`config.mk`:
```
export PLATFORM = ihp-sg13g2
export DESIGN_NAME = adc_scan_sequencer
export DESIGN_NICKNAME = d
export VERILOG_FILES = /design/src/rtl/adc_pkg.sv /design/src/rtl/sync_bit.sv /design/src/rtl/adc_scan_sequencer.sv
export SDC_FILE = /design/constraint.sdc
export NUM_CORES = 1
export LEC_CHECK = 0
export BUFFER_PORTS_ARGS = -buffer_cell sg13g2_buf_4
export CAP_MARGIN = 20
export CORE_AREA = 25 25 176 179
export DETAILED_ROUTE_END_ITERATION = 10
export DIE_AREA = 0 0 201 204
export GPL_TIMING_DRIVEN = 0
export HOLD_SLACK_MARGIN = 0.02
export PLACE_DENSITY_LB_ADDON = 0.12
export SLEW_MARGIN = 25
export SYNTH_ARGS = -nofsm -noshare
export SYNTH_HDL_FRONTEND = slang
export SYNTH_SLANG_ARGS = --single-unit
export TNS_END_PERCENT = 1
```
`constraint.sdc`:
```
create_clock -name clk -period 4.21 [get_ports clk]
set_input_delay 0.6315 -clock clk [delete_from_list [all_inputs] [get_ports clk]]
set_output_delay 0.6315 -clock clk [all_outputs]
set_load 0.005 [all_outputs]
```
`src/rtl/adc_pkg.sv`:
```
// Shared widths, sequencer state type and channel-mask helpers for the ADC scan sequencer.
package adc_pkg;

  localparam int unsigned ADC_N_CH   = 8;
  localparam int unsigned ADC_DATA_W = 12;
  localparam int unsigned ADC_ADDR_W = 3;

  typedef enum logic [1:0] {
    IDLE,
    WAIT_RDY,
    ACK
  } adc_seq_state_t;

  // Lowest enabled channel; 0 for an empty mask.
  function automatic logic [ADC_ADDR_W-1:0] lowest_set_bit(input logic [ADC_N_CH-1:0] mask);
    logic [ADC_ADDR_W-1:0] res;
    res = '0;
    for (int i = int'(ADC_N_CH) - 1; i >= 0; i--) begin
      if (mask[i]) res = ADC_ADDR_W'(i);
    end
    return res;
  endfunction

  // Highest enabled channel; 0 for an empty mask.
  function automatic logic [ADC_ADDR_W-1:0] highest_set_bit(input logic [ADC_N_CH-1:0] mask);
    logic [ADC_ADDR_W-1:0] res;
    res = '0;
    for (int i = 0; i < int'(ADC_N_CH); i++) begin
      if (mask[i]) res = ADC_ADDR_W'(i);
    end
    return res;
  endfunction

  // Next enabled channel above cur, wrapping to the lowest; a lone channel wraps to itself.
  function automatic logic [ADC_ADDR_W-1:0] next_set_bit(input logic [ADC_N_CH-1:0]   mask,
                                                         input logic [ADC_ADDR_W-1:0] cur);
    logic [ADC_ADDR_W-1:0] res;
    logic [ADC_ADDR_W-1:0] idx;
    logic                  found;
    res   = cur;
    found = 1'b0;
    for (int unsigned i = 1; i <= ADC_N_CH; i++) begin
      idx = cur + ADC_ADDR_W'(i);
      if (!found && mask[idx]) begin
        res   = idx;
        found = 1'b1;
      end
    end
    return res;
  endfunction

endpackage

```
`src/rtl/sync_bit.sv`:
```
// Multi-flop synchroniser for a single level signal crossing into the clk domain.
module sync_bit #(
  parameter int unsigned STAGES = 2
) (
  input  logic clk,
  input  logic rst,
  input  logic d,
  output logic q
);

  logic [STAGES-1:0] sr;

  // Shift the asynchronous level through the flop chain.
  always_ff @(posedge clk or posedge rst) begin
    if (rst) sr <= '0;
    else     sr <= {sr[STAGES-2:0], d};
  end

  assign q = sr[STAGES-1];

endmodule

```
`src/rtl/adc_scan_sequencer.sv`:
```
// Scan controller: steps through enabled channels, handshakes with the ADC capture block
// and compensates its one-frame address pipeline when storing per-channel results.
module adc_scan_sequencer
  import adc_pkg::*;
#(
  parameter int unsigned N_CH        = ADC_N_CH,
  parameter int unsigned DATA_W      = ADC_DATA_W,
  parameter int unsigned SYNC_STAGES = 2,
  parameter int unsigned TIMEOUT_CYC = 4096
) (
  input  logic                   clk,
  input  logic                   rst,
  input  logic                   start,
  input  logic                   cont,
  input  logic [N_CH-1:0]        ch_mask,
  input  logic                   adc_ready,
  input  logic [DATA_W-1:0]      d_signal,
  output logic                   ctl_valid,
  output logic                   adc_ack,
  output logic [ADC_ADDR_W-1:0]  address,
  output logic                   sample_valid,
  output logic [ADC_ADDR_W-1:0]  sample_chan,
  output logic [DATA_W-1:0]      sample_data,
  output logic                   scan_done,
  output logic                   busy,
  output logic                   err,
  output logic [N_CH*DATA_W-1:0] results
);

  localparam int unsigned WD_W = $clog2(TIMEOUT_CYC + 1);

  adc_seq_state_t        state_q, state_n;
  logic [N_CH-1:0]       mask_q, mask_n;
  logic [ADC_ADDR_W-1:0] cur_ch_q, cur_ch_n;
  logic [ADC_ADDR_W-1:0] prev_ch_q, prev_ch_n;
  logic                  prev_valid_q, prev_valid_n;
  logic                  last_q, last_n;
  logic [WD_W-1:0]       wd_q, wd_n;
  logic                  rdy_s, rdy_d;
  logic                  rdy_rise_c, timeout_c, wr_en_c;
  logic [ADC_ADDR_W-1:0] address_n, sample_chan_n;
  logic [DATA_W-1:0]     sample_data_n;
  logic                  adc_ack_n, sample_valid_n, scan_done_n, err_n, busy_n;

  // Bring the capture block's conversion-done flag into the clk domain.
  sync_bit #(.STAGES(SYNC_STAGES)) u_rdy_sync (
    .clk (clk),
    .rst (rst),
    .d   (adc_ready),
    .q   (rdy_s)
  );

  assign rdy_rise_c = rdy_s & ~rdy_d;
  assign timeout_c  = (wd_q == WD_W'(TIMEOUT_CYC - 1));

  // Next-state and next-output logic for the scan FSM.
  always_comb begin
    state_n        = state_q;
    mask_n         = mask_q;
    cur_ch_n       = cur_ch_q;
    prev_ch_n      = prev_ch_q;
    prev_valid_n   = prev_valid_q;
    last_n         = last_q;
    address_n      = address;
    adc_ack_n      = adc_ack;
    sample_valid_n = 1'b0;
    sample_chan_n  = sample_chan;
    sample_data_n  = sample_data;
    scan_done_n    = 1'b0;
    err_n          = err;
    wr_en_c        = 1'b0;

    case (state_q)
      IDLE: begin
        if ((start | cont) && ch_mask != '0) begin
          mask_n       = ch_mask;
          cur_ch_n     = lowest_set_bit(ch_mask);
          address_n    = lowest_set_bit(ch_mask);
          prev_valid_n = 1'b0;
          last_n       = 1'b0;
          err_n        = 1'b0;
          state_n      = WAIT_RDY;
        end
      end
      WAIT_RDY: begin
        if (rdy_rise_c) begin
          // This frame's result belongs to the channel addressed in the previous frame.
          if (prev_valid_q) begin
            wr_en_c        = 1'b1;
            sample_valid_n = 1'b1;
            sample_chan_n  = prev_ch_q;
            sample_data_n  = d_signal;
          end
          last_n       = prev_valid_q && (prev_ch_q == highest_set_bit(mask_q));
          prev_ch_n    = cur_ch_q;
          prev_valid_n = 1'b1;
          cur_ch_n     = next_set_bit(mask_q, cur_ch_q);
          address_n    = next_set_bit(mask_q, cur_ch_q);
          adc_ack_n    = 1'b1;
          state_n      = ACK;
        end else if (timeout_c) begin
          err_n     = 1'b1;
          adc_ack_n = 1'b0;
          state_n   = IDLE;
        end
      end
      ACK: begin
        if (!rdy_s) begin
          adc_ack_n = 1'b0;
          state_n   = WAIT_RDY;
          if (last_q) begin
            scan_done_n = 1'b1;
            // Rescan keeps the pipeline primed; the new mask steers stepping from the next frame.
            if (cont && ch_mask != '0) mask_n  = ch_mask;
            else                       state_n = IDLE;
          end
        end else if (timeout_c) begin
          err_n     = 1'b1;
          adc_ack_n = 1'b0;
          state_n   = IDLE;
        end
      end
      default: begin
        adc_ack_n = 1'b0;
        state_n   = IDLE;
      end
    endcase

    busy_n = (state_n != IDLE);
    if (state_n != state_q || state_q == IDLE) wd_n = '0;
    else                                       wd_n = wd_q + WD_W'(1);
  end

  // FSM state, sequencing context and registered outputs.
  always_ff @(posedge clk or posedge rst) begin
    if (rst) begin
      state_q      <= IDLE;
      mask_q       <= '0;
      cur_ch_q     <= '0;
      prev_ch_q    <= '0;
      prev_valid_q <= 1'b0;
      last_q       <= 1'b0;
      wd_q         <= '0;
      rdy_d        <= 1'b0;
      address      <= '0;
      adc_ack      <= 1'b0;
      sample_valid <= 1'b0;
      sample_chan  <= '0;
      sample_data  <= '0;
      scan_done    <= 1'b0;
      err          <= 1'b0;
      busy         <= 1'b0;
      ctl_valid    <= 1'b0;
    end else begin
      state_q      <= state_n;
      mask_q       <= mask_n;
      cur_ch_q     <= cur_ch_n;
      prev_ch_q    <= prev_ch_n;
      prev_valid_q <= prev_valid_n;
      last_q       <= last_n;
      wd_q         <= wd_n;
      rdy_d        <= rdy_s;
      address      <= address_n;
      adc_ack      <= adc_ack_n;
      sample_valid <= sample_valid_n;
      sample_chan  <= sample_chan_n;
      sample_data  <= sample_data_n;
      scan_done    <= scan_done_n;
      err          <= err_n;
      busy         <= busy_n;
      ctl_valid    <= busy_n;
    end
  end

  // Per-channel latest-result register file.
  always_ff @(posedge clk or posedge rst) begin
    if (rst) begin
      results <= '0;
    end else begin
      for (int unsigned k = 0; k < N_CH; k++) begin
        if (wr_en_c && prev_ch_q == ADC_ADDR_W'(k)) results[k*DATA_W +: DATA_W] <= d_signal;
      end
    end
  end

endmodule

```
==> impl_metrics.py, run 1 <==
metrics = {
    "setup_path": {
        "crit_type": "reg2reg",
        "crit_family": "buffers and inverters",
        "worst-path-stages": 12,
        "critPathLaunchType": "register",
        "rr_startpoint": "state_q[0]",
        "arrival_ps": 2280,
        "reg2regPathDepth": 12,
        "critPathRequiredTime_ps": 4450,
        "critPathLaunch": "state_q[0]",
        "critical_path.endpoint": "results[64]",
        "cp_max_fo": 8,
        "r2r_slack_ps": 2180,
        "critical_path_buf_inv_count": 6,
        "critical_path.slowest_cell": "buf_1",
        "r2r_end": "results[64]",
        "worstPathCellList": "buf_8 -> nor2b_1 -> buf_2 -> and2_1 -> buf_2 -> nand2_2 -> inv_4 -> nand2_2 -> nor3_2 -> buf_4 -> buf_1 -> mux2_1",
        "max_stage_delay_ps": 320,
        "cp-end-kind": "register",
    },
    "clock_network": {
        "cts_resized": 0,
        "clk_pin_slew_ps": 30,
        "postCtsSetupBuffers": 0,
        "cts_tree": "built",
        "cts_sinks": 150,
        "cts_buffers": 49,
        "htree_levels": 5,
        "cts-root-buf": "buf_8",
        "ctsHoldBuffers": 0,
        "insertion_delay_ps": 370,
        "clk_path_buf_depth": 3,
    },
    "floorplanning": {
        "num_io_pins": 145,
        "core_area_um2": 22700,
        "dieArea_um2": 41000,
        "row_count": 40,
        "tapCellCount": 0,
        "start_util": 0.540,
        "die_h_um": 204,
        "die_w_um": 201,
    },
    "global_route": {
        "grt-ovfl-total": 0,
        "grt_pass1_wl_mm": 40.4,
        "grt_pass1_vias": 5320,
        "antenna_found_initial": 0,
        "grt_max_degree": 17,
        "grt_use_total": 0.0885,
    },
    "place": {
        "dp_hpwl_mm": 21.1,
        "dpl_cell_area_um2": 14600,
        "dp_slack_ps": 2140,
        "dp_cells": 721,
        "io_buffers": 132,
        "gp_congestion": 0.537,
    },
    "synth": {
        "syn_nets": 562,
        "yosysWarnings": 1,
        "synth_sequential_area_ratio": 0.599,
        "syn_area_um2": 12300,
        "netlist_instances": 537,
        "ys_seq_elements": 150,
        "ys_types": 32,
        "syn_area_per_cell_um2": 22.9,
    },
    "timing": {
        "setup_ws_ps": 2180,
        "setup_viol": 0,
        "finalHoldViolations": 0,
        "tightest_slew_ps": 378,
        "fin_crit_sh": 0.483,
        "drv_fanout": 1,
        "slew_viol_final": 0,
        "min_period_ps": 2030,
        "rsz0062_at_grt": "no",
        "fmax_mhz": 492,
        "finClkSkew_ps": 7.49,
        "holdWs_ps": 192,
        "max-slew-margin-rel": 0.849,
    },
    "pwr": {
        "p_leak_nw": 559,
        "power_mw": 5.97,
        "power_density_nw_per_um2": 370,
        "ir_drop_v": 0.00684,
    },
    "run": {
        "maxCapViolCount": 0,
    },
    "routing": {
        "drt-initial-drc-count": 286,
        "wl_per_cell_um": 34.7,
        "postRouteAntennaNets": 0,
        "wirelength_mm": 27.1,
        "dr.pass1.iters": 4,
        "drc_errors": 0,
        "avgViaCountPerCell": 6.36,
        "num_vias": 4959,
    },
    "finish": {
        "fin_area_um2": 16100,
        "diodes": 0,
        "fin_cells": 780,
        "final_cell_mix": "dfrbpq_1, buf_4, mux2_1",
        "layout-drive-gt1-share": 0.271,
        "layout.nets": 797,
        "final_common_cell": "dfrbpq_1",
        "syn2layout_area_growth_pct": 31.4,
    },
    "hold_path": {
        "hold_class": "reg2reg",
    },
    "outcome": {
        "violations": "fanout limit",
        "status": "finished with violations",
    },
}
## area by class of cell
type,instances,area (µm²)
buffer,43,441
clock inverter,10,54.4
sequential,150,7350
inverter,25,142
clock buffer,49,1500
multi-input combinational,319,4340
fill,942,6590
timing repair buffer,184,2290
## sequential cells by signal, summed over array words and instances (netlist names), 2 cells and up
signal	flops
results	96
state_q	2
sample_data	12
u_rdy_sync.sr	2
wd_q	13
sample_chan	3
cur_ch_q	3
mask_q	8
prev_ch_q	3
## cell families (layout without fill, tap and decap cells)
logic type / after synthesis / in the layout / synth area share
flops: 150 / 150 / 0.599
mux: 124 / 124 / 0.196
compound gates: 63 / 63 / 0.0523
buf+inv: 68 / 311 / 0.0475
xor+xnor: 19 / 19 / 0.0225
simple gates: 113 / 113 / 0.0825
## power breakdown
group | internal (mW) | total, mW | switching (mW)
clock network | 1.13 | 1.62 | 0.487
logic | 0.878 | 1.60 | 0.722
registers | 2.56 | 2.75 | 0.193
total | 4.57 | 5.97 | 1.40
## how the worst min path moves through the flow
stage / slack, ps / depth (start not counted) / startpoint / endpoint
2_1_floorplan: 180 / 0 / u_rdy_sync.sr[0] / u_rdy_sync.sr[1]
3_3_place_gp: 190 / 0 / u_rdy_sync.sr[0] / u_rdy_sync.sr[1]
6_report: 190 / 0 / u_rdy_sync.sr[0] / u_rdy_sync.sr[1]
5_1_grt: 200 / 0 / u_rdy_sync.sr[0] / u_rdy_sync.sr[1]
3_5_place_dp: 190 / 0 / u_rdy_sync.sr[0] / u_rdy_sync.sr[1]
4_1_cts: 190 / 0 / u_rdy_sync.sr[0] / u_rdy_sync.sr[1]
## synth_stat cells (all sizes together)
cell | n | area [µm²]
nand2b | 1 | 9.07
inv | 25 | 142
and2 | 6 | 54.4
or2 | 4 | 38.1
xor2 | 6 | 87.1
and3 | 6 | 76.2
xnor2 | 13 | 189
mux4 | 8 | 305
nor2b | 2 | 18.1
dfrbpq | 150 | 7350
mux2 | 116 | 2100
nor3 | 10 | 120
a22oi | 2 | 21.7
nand4 | 4 | 43.5
nand3 | 7 | 63.5
buf | 43 | 441
o21ai | 30 | 272
nor4 | 6 | 76.2
a21oi | 17 | 154
nor2 | 32 | 232
a221oi | 9 | 131
or3 | 3 | 38.1
nand2 | 32 | 243
a21o | 5 | 63.5
## layer usage
metal	up-vias	wire (µm)	track usage
Metal1	2487	-	-
Metal5	-	0	0
Metal3	104	11800	0.134
Metal2	2368	14600	0.225
Metal4	0	743	0.00426
## stage by stage
stage / setup TNS (ps) / util
2_1_floorplan: 0 / -
3_3_place_gp: -5000 / 0.625
3_5_place_dp: 0 / 0.641
4_1_cts: 0 / 0.710
5_1_grt: 0 / 0.710
6_report: 0 / 0.710
Power figures use the tool's default switching activity.
==> run 2, diff against run 1 <==
--- a/config.mk
+++ b/config.mk
@@ -7,9 +7,9 @@
 export LEC_CHECK = 0
 export BUFFER_PORTS_ARGS = -buffer_cell sg13g2_buf_4
 export CAP_MARGIN = 20
-export CORE_AREA = 25 25 176 179
+export CORE_AREA = 25 25 183 186
 export DETAILED_ROUTE_END_ITERATION = 10
-export DIE_AREA = 0 0 201 204
+export DIE_AREA = 0 0 208 211
 export GPL_TIMING_DRIVEN = 0
 export HOLD_SLACK_MARGIN = 0.02
 export PLACE_DENSITY_LB_ADDON = 0.12
==> constraint.sdc (replaced) <==
create_clock -name clk -period 1.8 [get_ports clk]
set_input_delay 0.27 -clock clk [delete_from_list [all_inputs] [get_ports clk]]
set_output_delay 0.27 -clock clk [all_outputs]
set_load 0.005 [all_outputs]
==> impl_metrics.py, run 2 (synthesis gave the netlist of run 1 again) <==
metrics = {
    "clock_network": {
        "insertion_delay_ps": 370,
        "cts_buffers": 49,
        "cts_tree": "built",
        "htree_levels": 5,
        "clk_pin_slew_ps": 30,
        "clk_path_buf_depth": 3,
        "cts_sinks": 150,
        "cts-root-buf": "buf_8",
    },
    "pwr": {
        "ir_drop_v": 0.0113,
        "power.switching_mw": 3.32,
        "clockPowerShare": 0.272,
        "p_int_mw": 10.7,
        "p_seq_frac": 0.456,
        "switching_share": 0.236,
        "combPwrFrac": 0.272,
        "power_mw": 14.1,
        "power_density_nw_per_um2": 855,
        "p_leak_nw": 690,
    },
    "timing": {
        "tightest_slew_ps": 288,
        "setup_ws_ps": -16.2,
        "finalHoldViolations": 0,
        "max-slew-margin-rel": 0.885,
        "slew_viol_final": 0,
        "fmax_mhz": 551,
        "setup_viol": 1,
        "rsz0062_at_grt": "yes",
        "min_period_ps": 1820,
        "drv_fanout": 1,
        "finClkSkew_ps": 15.2,
        "fin_crit_sh": 1.01,
    },
    "finish": {
        "final_cell_mix": "dfrbpq_1, buf_4, mux2_1",
        "final_common_cell": "dfrbpq_1",
        "diodes": 0,
        "largest_register_ffs": 96,
        "regMostFlops": "results",
        "layout.nets": 809,
        "top_regs": "results x96, wd_q x13, sample_data x12",
        "fin_area_um2": 16500,
        "layout-drive-gt1-share": 0.298,
        "fillers": 1113,
        "syn2layout_area_growth_pct": 34.1,
    },
    "global_route": {
        "grt_pass1_vias": 5299,
        "grt_pass1_wl_mm": 40.8,
        "antenna_found_initial": 0,
        "grt_use_total": 0.0835,
        "grt-ovfl-total": 0,
        "grt_max_degree": 17,
    },
    "floorplanning": {
        "die_h_um": 211,
        "row_count": 42,
        "start_util": 0.491,
        "die_w_um": 208,
        "num_io_pins": 145,
        "core_area_um2": 25000,
        "dieArea_um2": 43900,
        "tapCellCount": 0,
    },
    "routing": {
        "avgViaCountPerCell": 6.32,
        "wl_metal4_um": 585,
        "dr.pass1.iters": 4,
        "wirelength_mm": 27.6,
        "wl_per_cell_um": 34.9,
        "postRouteAntennaNets": 0,
        "num_vias": 5006,
        "drt-metal2-wl_mm": 15.1,
        "drt-initial-drc-count": 256,
        "drc_errors": 0,
        "wl_metal3_mm": 11.9,
    },
    "setup_path": {
        "cp_max_fo": 8,
        "rr_startpoint": "cur_ch_q[0]",
        "worstPathCellList": "buf_4 -> buf_8 -> buf_4 -> mux4_1 -> mux2_1 -> buf_2 -> nor3_2 -> a221oi_1 -> mux2_1 -> o21ai_1",
        "critical_path_buf_inv_count": 4,
        "critPathLaunch": "cur_ch_q[0]",
        "critPathLaunchType": "register",
        "crit_type": "reg2reg",
        "crit_family": "multiplexers",
        "critPathRequiredTime_ps": 2030,
        "r2r_end": "cur_ch_q[1]",
        "cp-end-kind": "register",
        "worst-path-stages": 10,
        "critical_path.slowest_cell": "mux4_1",
        "max_stage_delay_ps": 310,
        "reg2regPathDepth": 10,
        "r2r_slack_ps": -20,
        "arrival_ps": 2050,
    },
    "hold_path": {
        "min_from": "d_signal[1]",
        "min_path_cells": 2,
        "min_delay_worst_endpoint": "results[25]",
        "hold_class": "in2reg",
    },
    "place": {
        "gp_congestion": 0.542,
        "dp_hpwl_mm": 21.1,
        "dpl_cell_area_um2": 14600,
        "io_buffers": 132,
    },
    "run": {
        "maxCapViolCount": 0,
    },
    "outcome": {
        "status": "finished with violations",
        "violations": "fanout limit, setup timing",
    },
}
## run 2: cell types whose count changed in the layout (fill, tap and decap cells not counted), moves of 2 or more
cell      delta
buf_8        +8
buf_1        -2
buf_16       +2
nor2b_2      +2
buf_4        -3
buf_2        +6
dfrbpq_1     -2
nor2_1       -3
nor2b_1      -2
nor2_2       +3
dfrbpq_2     +2
## run 2: per-stage QoR
step / instances / utilization / worst slack [ps] / setup TNS [ps] / hold slack [ps]
floorplan: 537 / - / 17.9 / 0 / 184
global placement: 669 / 0.568 / -498 / -68510 / 185
detailed placement: 722 / 0.583 / -223 / -10510 / 195
CTS: 785 / 0.651 / -23.8 / -23.8 / 82.6
global route: 792 / 0.659 / -105 / -254 / 59.6
finish: 792 / 0.659 / -16.2 / -16.2 / 97.9
## run 2: what timing repair did
action,4_1_cts,5_1_grt
hold buffers,1,0
setup endpoints to repair,75,69
pin swaps,4,6
setup buffers,3,7
gates resized for setup,23,19
hold endpoints to repair,1,0
## run 2: routing by layer
| layer | vias up | part of all wire | global-route usage |
|---|---|---|---|
| Metal1 | 2507 | - | - |
| Metal2 | 2386 | 0.55 | 0.213 |
| Metal3 | 111 | 0.43 | 0.128 |
| Metal4 | 2 | 0.021 | 0.000792 |
| Metal5 | - | 0.00072 | 0 |
## run 2: worst max-delay path by stage
stage / to / slack [ps]
finish: cur_ch_q[1] / -20
global route: cur_ch_q[2] / -100
CTS: cur_ch_q[1] / -20
detailed placement: results[61] / -220
global placement: sample_valid / -500
floorplan: adc_ack / 20
## run 2: power by group through the flow
| stage | Combinational, mW | Sequential, mW | Clock [mW] |
|---|---|---|---|
| 2_1_floorplan | 2.04 | 6.34 | 0 |
| 3_3_place_gp | 3.59 | 6.45 | 0 |
| 3_5_place_dp | 3.72 | 6.45 | 0 |
| 4_1_cts | 3.79 | 6.43 | 3.86 |
| 5_1_grt | 4.15 | 6.52 | 4.01 |
| 6_report | 3.82 | 6.42 | 3.82 |
## run 2: worst register-to-register path, delay by kind of cell (launching register included)
kind	cells	stage delay (ps)
AO/OA/AOI/OAI	2	250
buffers and inverters	4	450
flip-flops	1	190
multiplexers	3	620
AND/OR/NAND/NOR	1	180
## run 2: final cells by class
class / instances / area, µm² / area share
Sequential cell: 150 / 7350 / 0.447
Multi-Input combinational cell: 319 / 4380 / 0.266
Timing Repair Buffer: 196 / 2530 / 0.154
Clock buffer: 49 / 1500 / 0.0914
Buffer: 43 / 492 / 0.0299
Inverter: 25 / 143 / 0.00871
Clock inverter: 10 / 54.4 / 0.00331
==> run 3, diff against run 2 <==
--- a/config.mk
+++ b/config.mk
@@ -6,10 +6,10 @@
 export NUM_CORES = 1
 export LEC_CHECK = 0
 export BUFFER_PORTS_ARGS = -buffer_cell sg13g2_buf_4
-export CAP_MARGIN = 20
-export CORE_AREA = 25 25 183 186
+export CAP_MARGIN = 30
+export CORE_AREA = 25 25 229 232
 export DETAILED_ROUTE_END_ITERATION = 10
-export DIE_AREA = 0 0 208 211
+export DIE_AREA = 0 0 254 257
 export GPL_TIMING_DRIVEN = 0
 export HOLD_SLACK_MARGIN = 0.02
 export PLACE_DENSITY_LB_ADDON = 0.12
==> impl_metrics.py, run 3 (synthesis gave the netlist of run 1 again) <==
metrics = {
    "outcome": {
        "status": "finished with violations",
        "violations": "fanout limit",
    },
    "floorplanning": {
        "num_io_pins": 145,
        "tapCellCount": 0,
        "dieArea_um2": 65300,
        "row_count": 54,
        "die_h_um": 257,
        "die_w_um": 254,
        "core_area_um2": 41500,
        "start_util": 0.295,
    },
    "setup_path": {
        "critical_path.slowest_cell": "mux4_1",
        "arrival_ps": 1970,
        "critPathLaunchType": "register",
        "crit_type": "reg2reg",
        "worstPathCellList": "buf_4 -> buf_8 -> buf_8 -> mux4_1 -> a221oi_1 -> and3_1 -> a221oi_1 -> mux2_1 -> o21ai_1",
        "cp-end-kind": "register",
        "crit_family": "compound AO/OA/AOI/OAI gates",
        "cp_max_fo": 8,
        "critical_path_buf_inv_count": 3,
        "max_stage_delay_ps": 300,
        "critPathRequiredTime_ps": 2030,
    },
    "clock_network": {
        "cts_sinks": 150,
        "htree_levels": 5,
        "clk_pin_slew_ps": 30,
        "cts-root-buf": "buf_8",
        "cts_buffers": 49,
        "cts_tree": "built",
        "insertion_delay_ps": 380,
        "clk_path_buf_depth": 3,
    },
    "global_route": {
        "grt_pass1_vias": 5351,
        "antenna_found_initial": 0,
        "grt-ovfl-total": 0,
        "grt_use_total": 0.0626,
        "grtUsagemetal3": 0.109,
        "metal2_usage": 0.145,
        "use_metal4": 0.000536,
        "top_usage_layer": "Metal2",
        "grt_max_degree": 17,
        "grt_pass1_wl_mm": 44.7,
    },
    "routing": {
        "avgViaCountPerCell": 6.30,
        "drt-initial-drc-count": 191,
        "drc_errors": 0,
        "wl_per_cell_um": 38.6,
        "num_vias": 5072,
        "wirelength_mm": 31.1,
        "postRouteAntennaNets": 0,
        "dr.pass1.iters": 4,
    },
    "place": {
        "dp_slack_ps": -400,
        "dpl_cell_area_um2": 14600,
        "io_buffers": 132,
        "gp_congestion": 0.562,
        "dp_hpwl_mm": 24.0,
        "dp_cells": 724,
    },
    "finish": {
        "fin_area_um2": 16500,
        "largest_register_ffs": 96,
        "final_cell_mix": "dfrbpq_1, buf_4, mux2_1",
        "utilization": 0.398,
        "multi_input_area_um2": 4370,
        "layout.area.seq_um2": 7350,
        "top_regs": "results x96, wd_q x13, sample_data x12",
        "layout.nets": 822,
        "syn2layout_area_growth_pct": 34.6,
        "regMostFlops": "results",
        "fillers": 2484,
        "final_common_cell": "dfrbpq_1",
        "fin_cells": 805,
        "layout-drive-gt1-share": 0.289,
        "diodes": 0,
    },
    "timing": {
        "slew_viol_final": 0,
        "tightest_slew_ps": 326,
        "setup_viol": 0,
        "drv_fanout": 1,
        "finalHoldViolations": 0,
        "tns_ps": 0,
        "max-slew-margin-rel": 0.870,
        "setup_ws_ps": 55.5,
        "holdWs_ps": 93.0,
        "fin_crit_sh": 0.969,
        "fmax_mhz": 573,
        "min_period_ps": 1740,
        "finClkSkew_ps": 14.6,
    },
    "pwr": {
        "clockPowerShare": 0.269,
        "combPwrFrac": 0.279,
        "p_seq_frac": 0.452,
        "power.switching_mw": 3.40,
        "switching_share": 0.239,
        "power_mw": 14.2,
        "p_leak_nw": 1700,
        "p_int_mw": 10.8,
        "ir_drop_v": 0.0115,
        "power_density_nw_per_um2": 862,
    },
    "hold_path": {
        "hold_class": "in2reg",
    },
    "run": {
        "maxCapViolCount": 0,
    },
}
==> run 3: path summary, 6_finish.rpt <==
| check | from | endpoint | slack (ps) | cells after the start |
|---|---|---|---|---|
| hold reg to reg | u_rdy_sync.sr[0] | u_rdy_sync.sr[1] | 190 | 0 |
| min in group asynchronous | rst | sample_data[6] | 410 | 4 |
| setup / recovery | cur_ch_q[0] | cur_ch_q[1] | 60 | 9 |
| max in group asynchronous | rst | sample_chan[0] | 860 | 6 |
| hold / removal | d_signal[8] | results[32] | 90 | 2 |
| setup reg to reg | cur_ch_q[0] | cur_ch_q[1] | 60 | 9 |
==> run 3: power by group through the flow <==
stage                     registers [mW]  clock network [mW]  logic (mW)
after floorplan                     6.34                   0        2.04
after global placement              6.47                   0        3.69
after detailed placement            6.48                   0        3.76
after CTS                           6.46                3.88        3.81
after global routing                6.54                4.05        4.31
final                               6.44                3.84        3.97
==> run 3: what timing repair did <==
| action | CTS | global route |
|---|---|---|
| hold buffers | 1 | 0 |
| endpoints found under the setup margin | 82 | 56 |
| endpoints found under the hold margin | 1 | 0 |
| setup buffers | 9 | 12 |
| pin swaps | 10 | 14 |
| resized for setup | 26 | 14 |
==> run 3: area by class of cell <==
| cell class | instances | area share |
|---|---|---|
| Multi-Input combinational cell | 319 | 0.265 |
| Inverter | 25 | 0.00868 |
| Clock inverter | 10 | 0.00329 |
| Timing Repair Buffer | 209 | 0.157 |
| Clock buffer | 49 | 0.0910 |
| Buffer | 43 | 0.0299 |
| Sequential cell | 150 | 0.445 |
==> run 3: layer usage <==
metal | routed length, µm | vias to the layer above
Metal1 | - | 2538
Metal5 | 0 | -
Metal2 | 15600 | 2455
Metal4 | 422 | 0
Metal3 | 15100 | 79
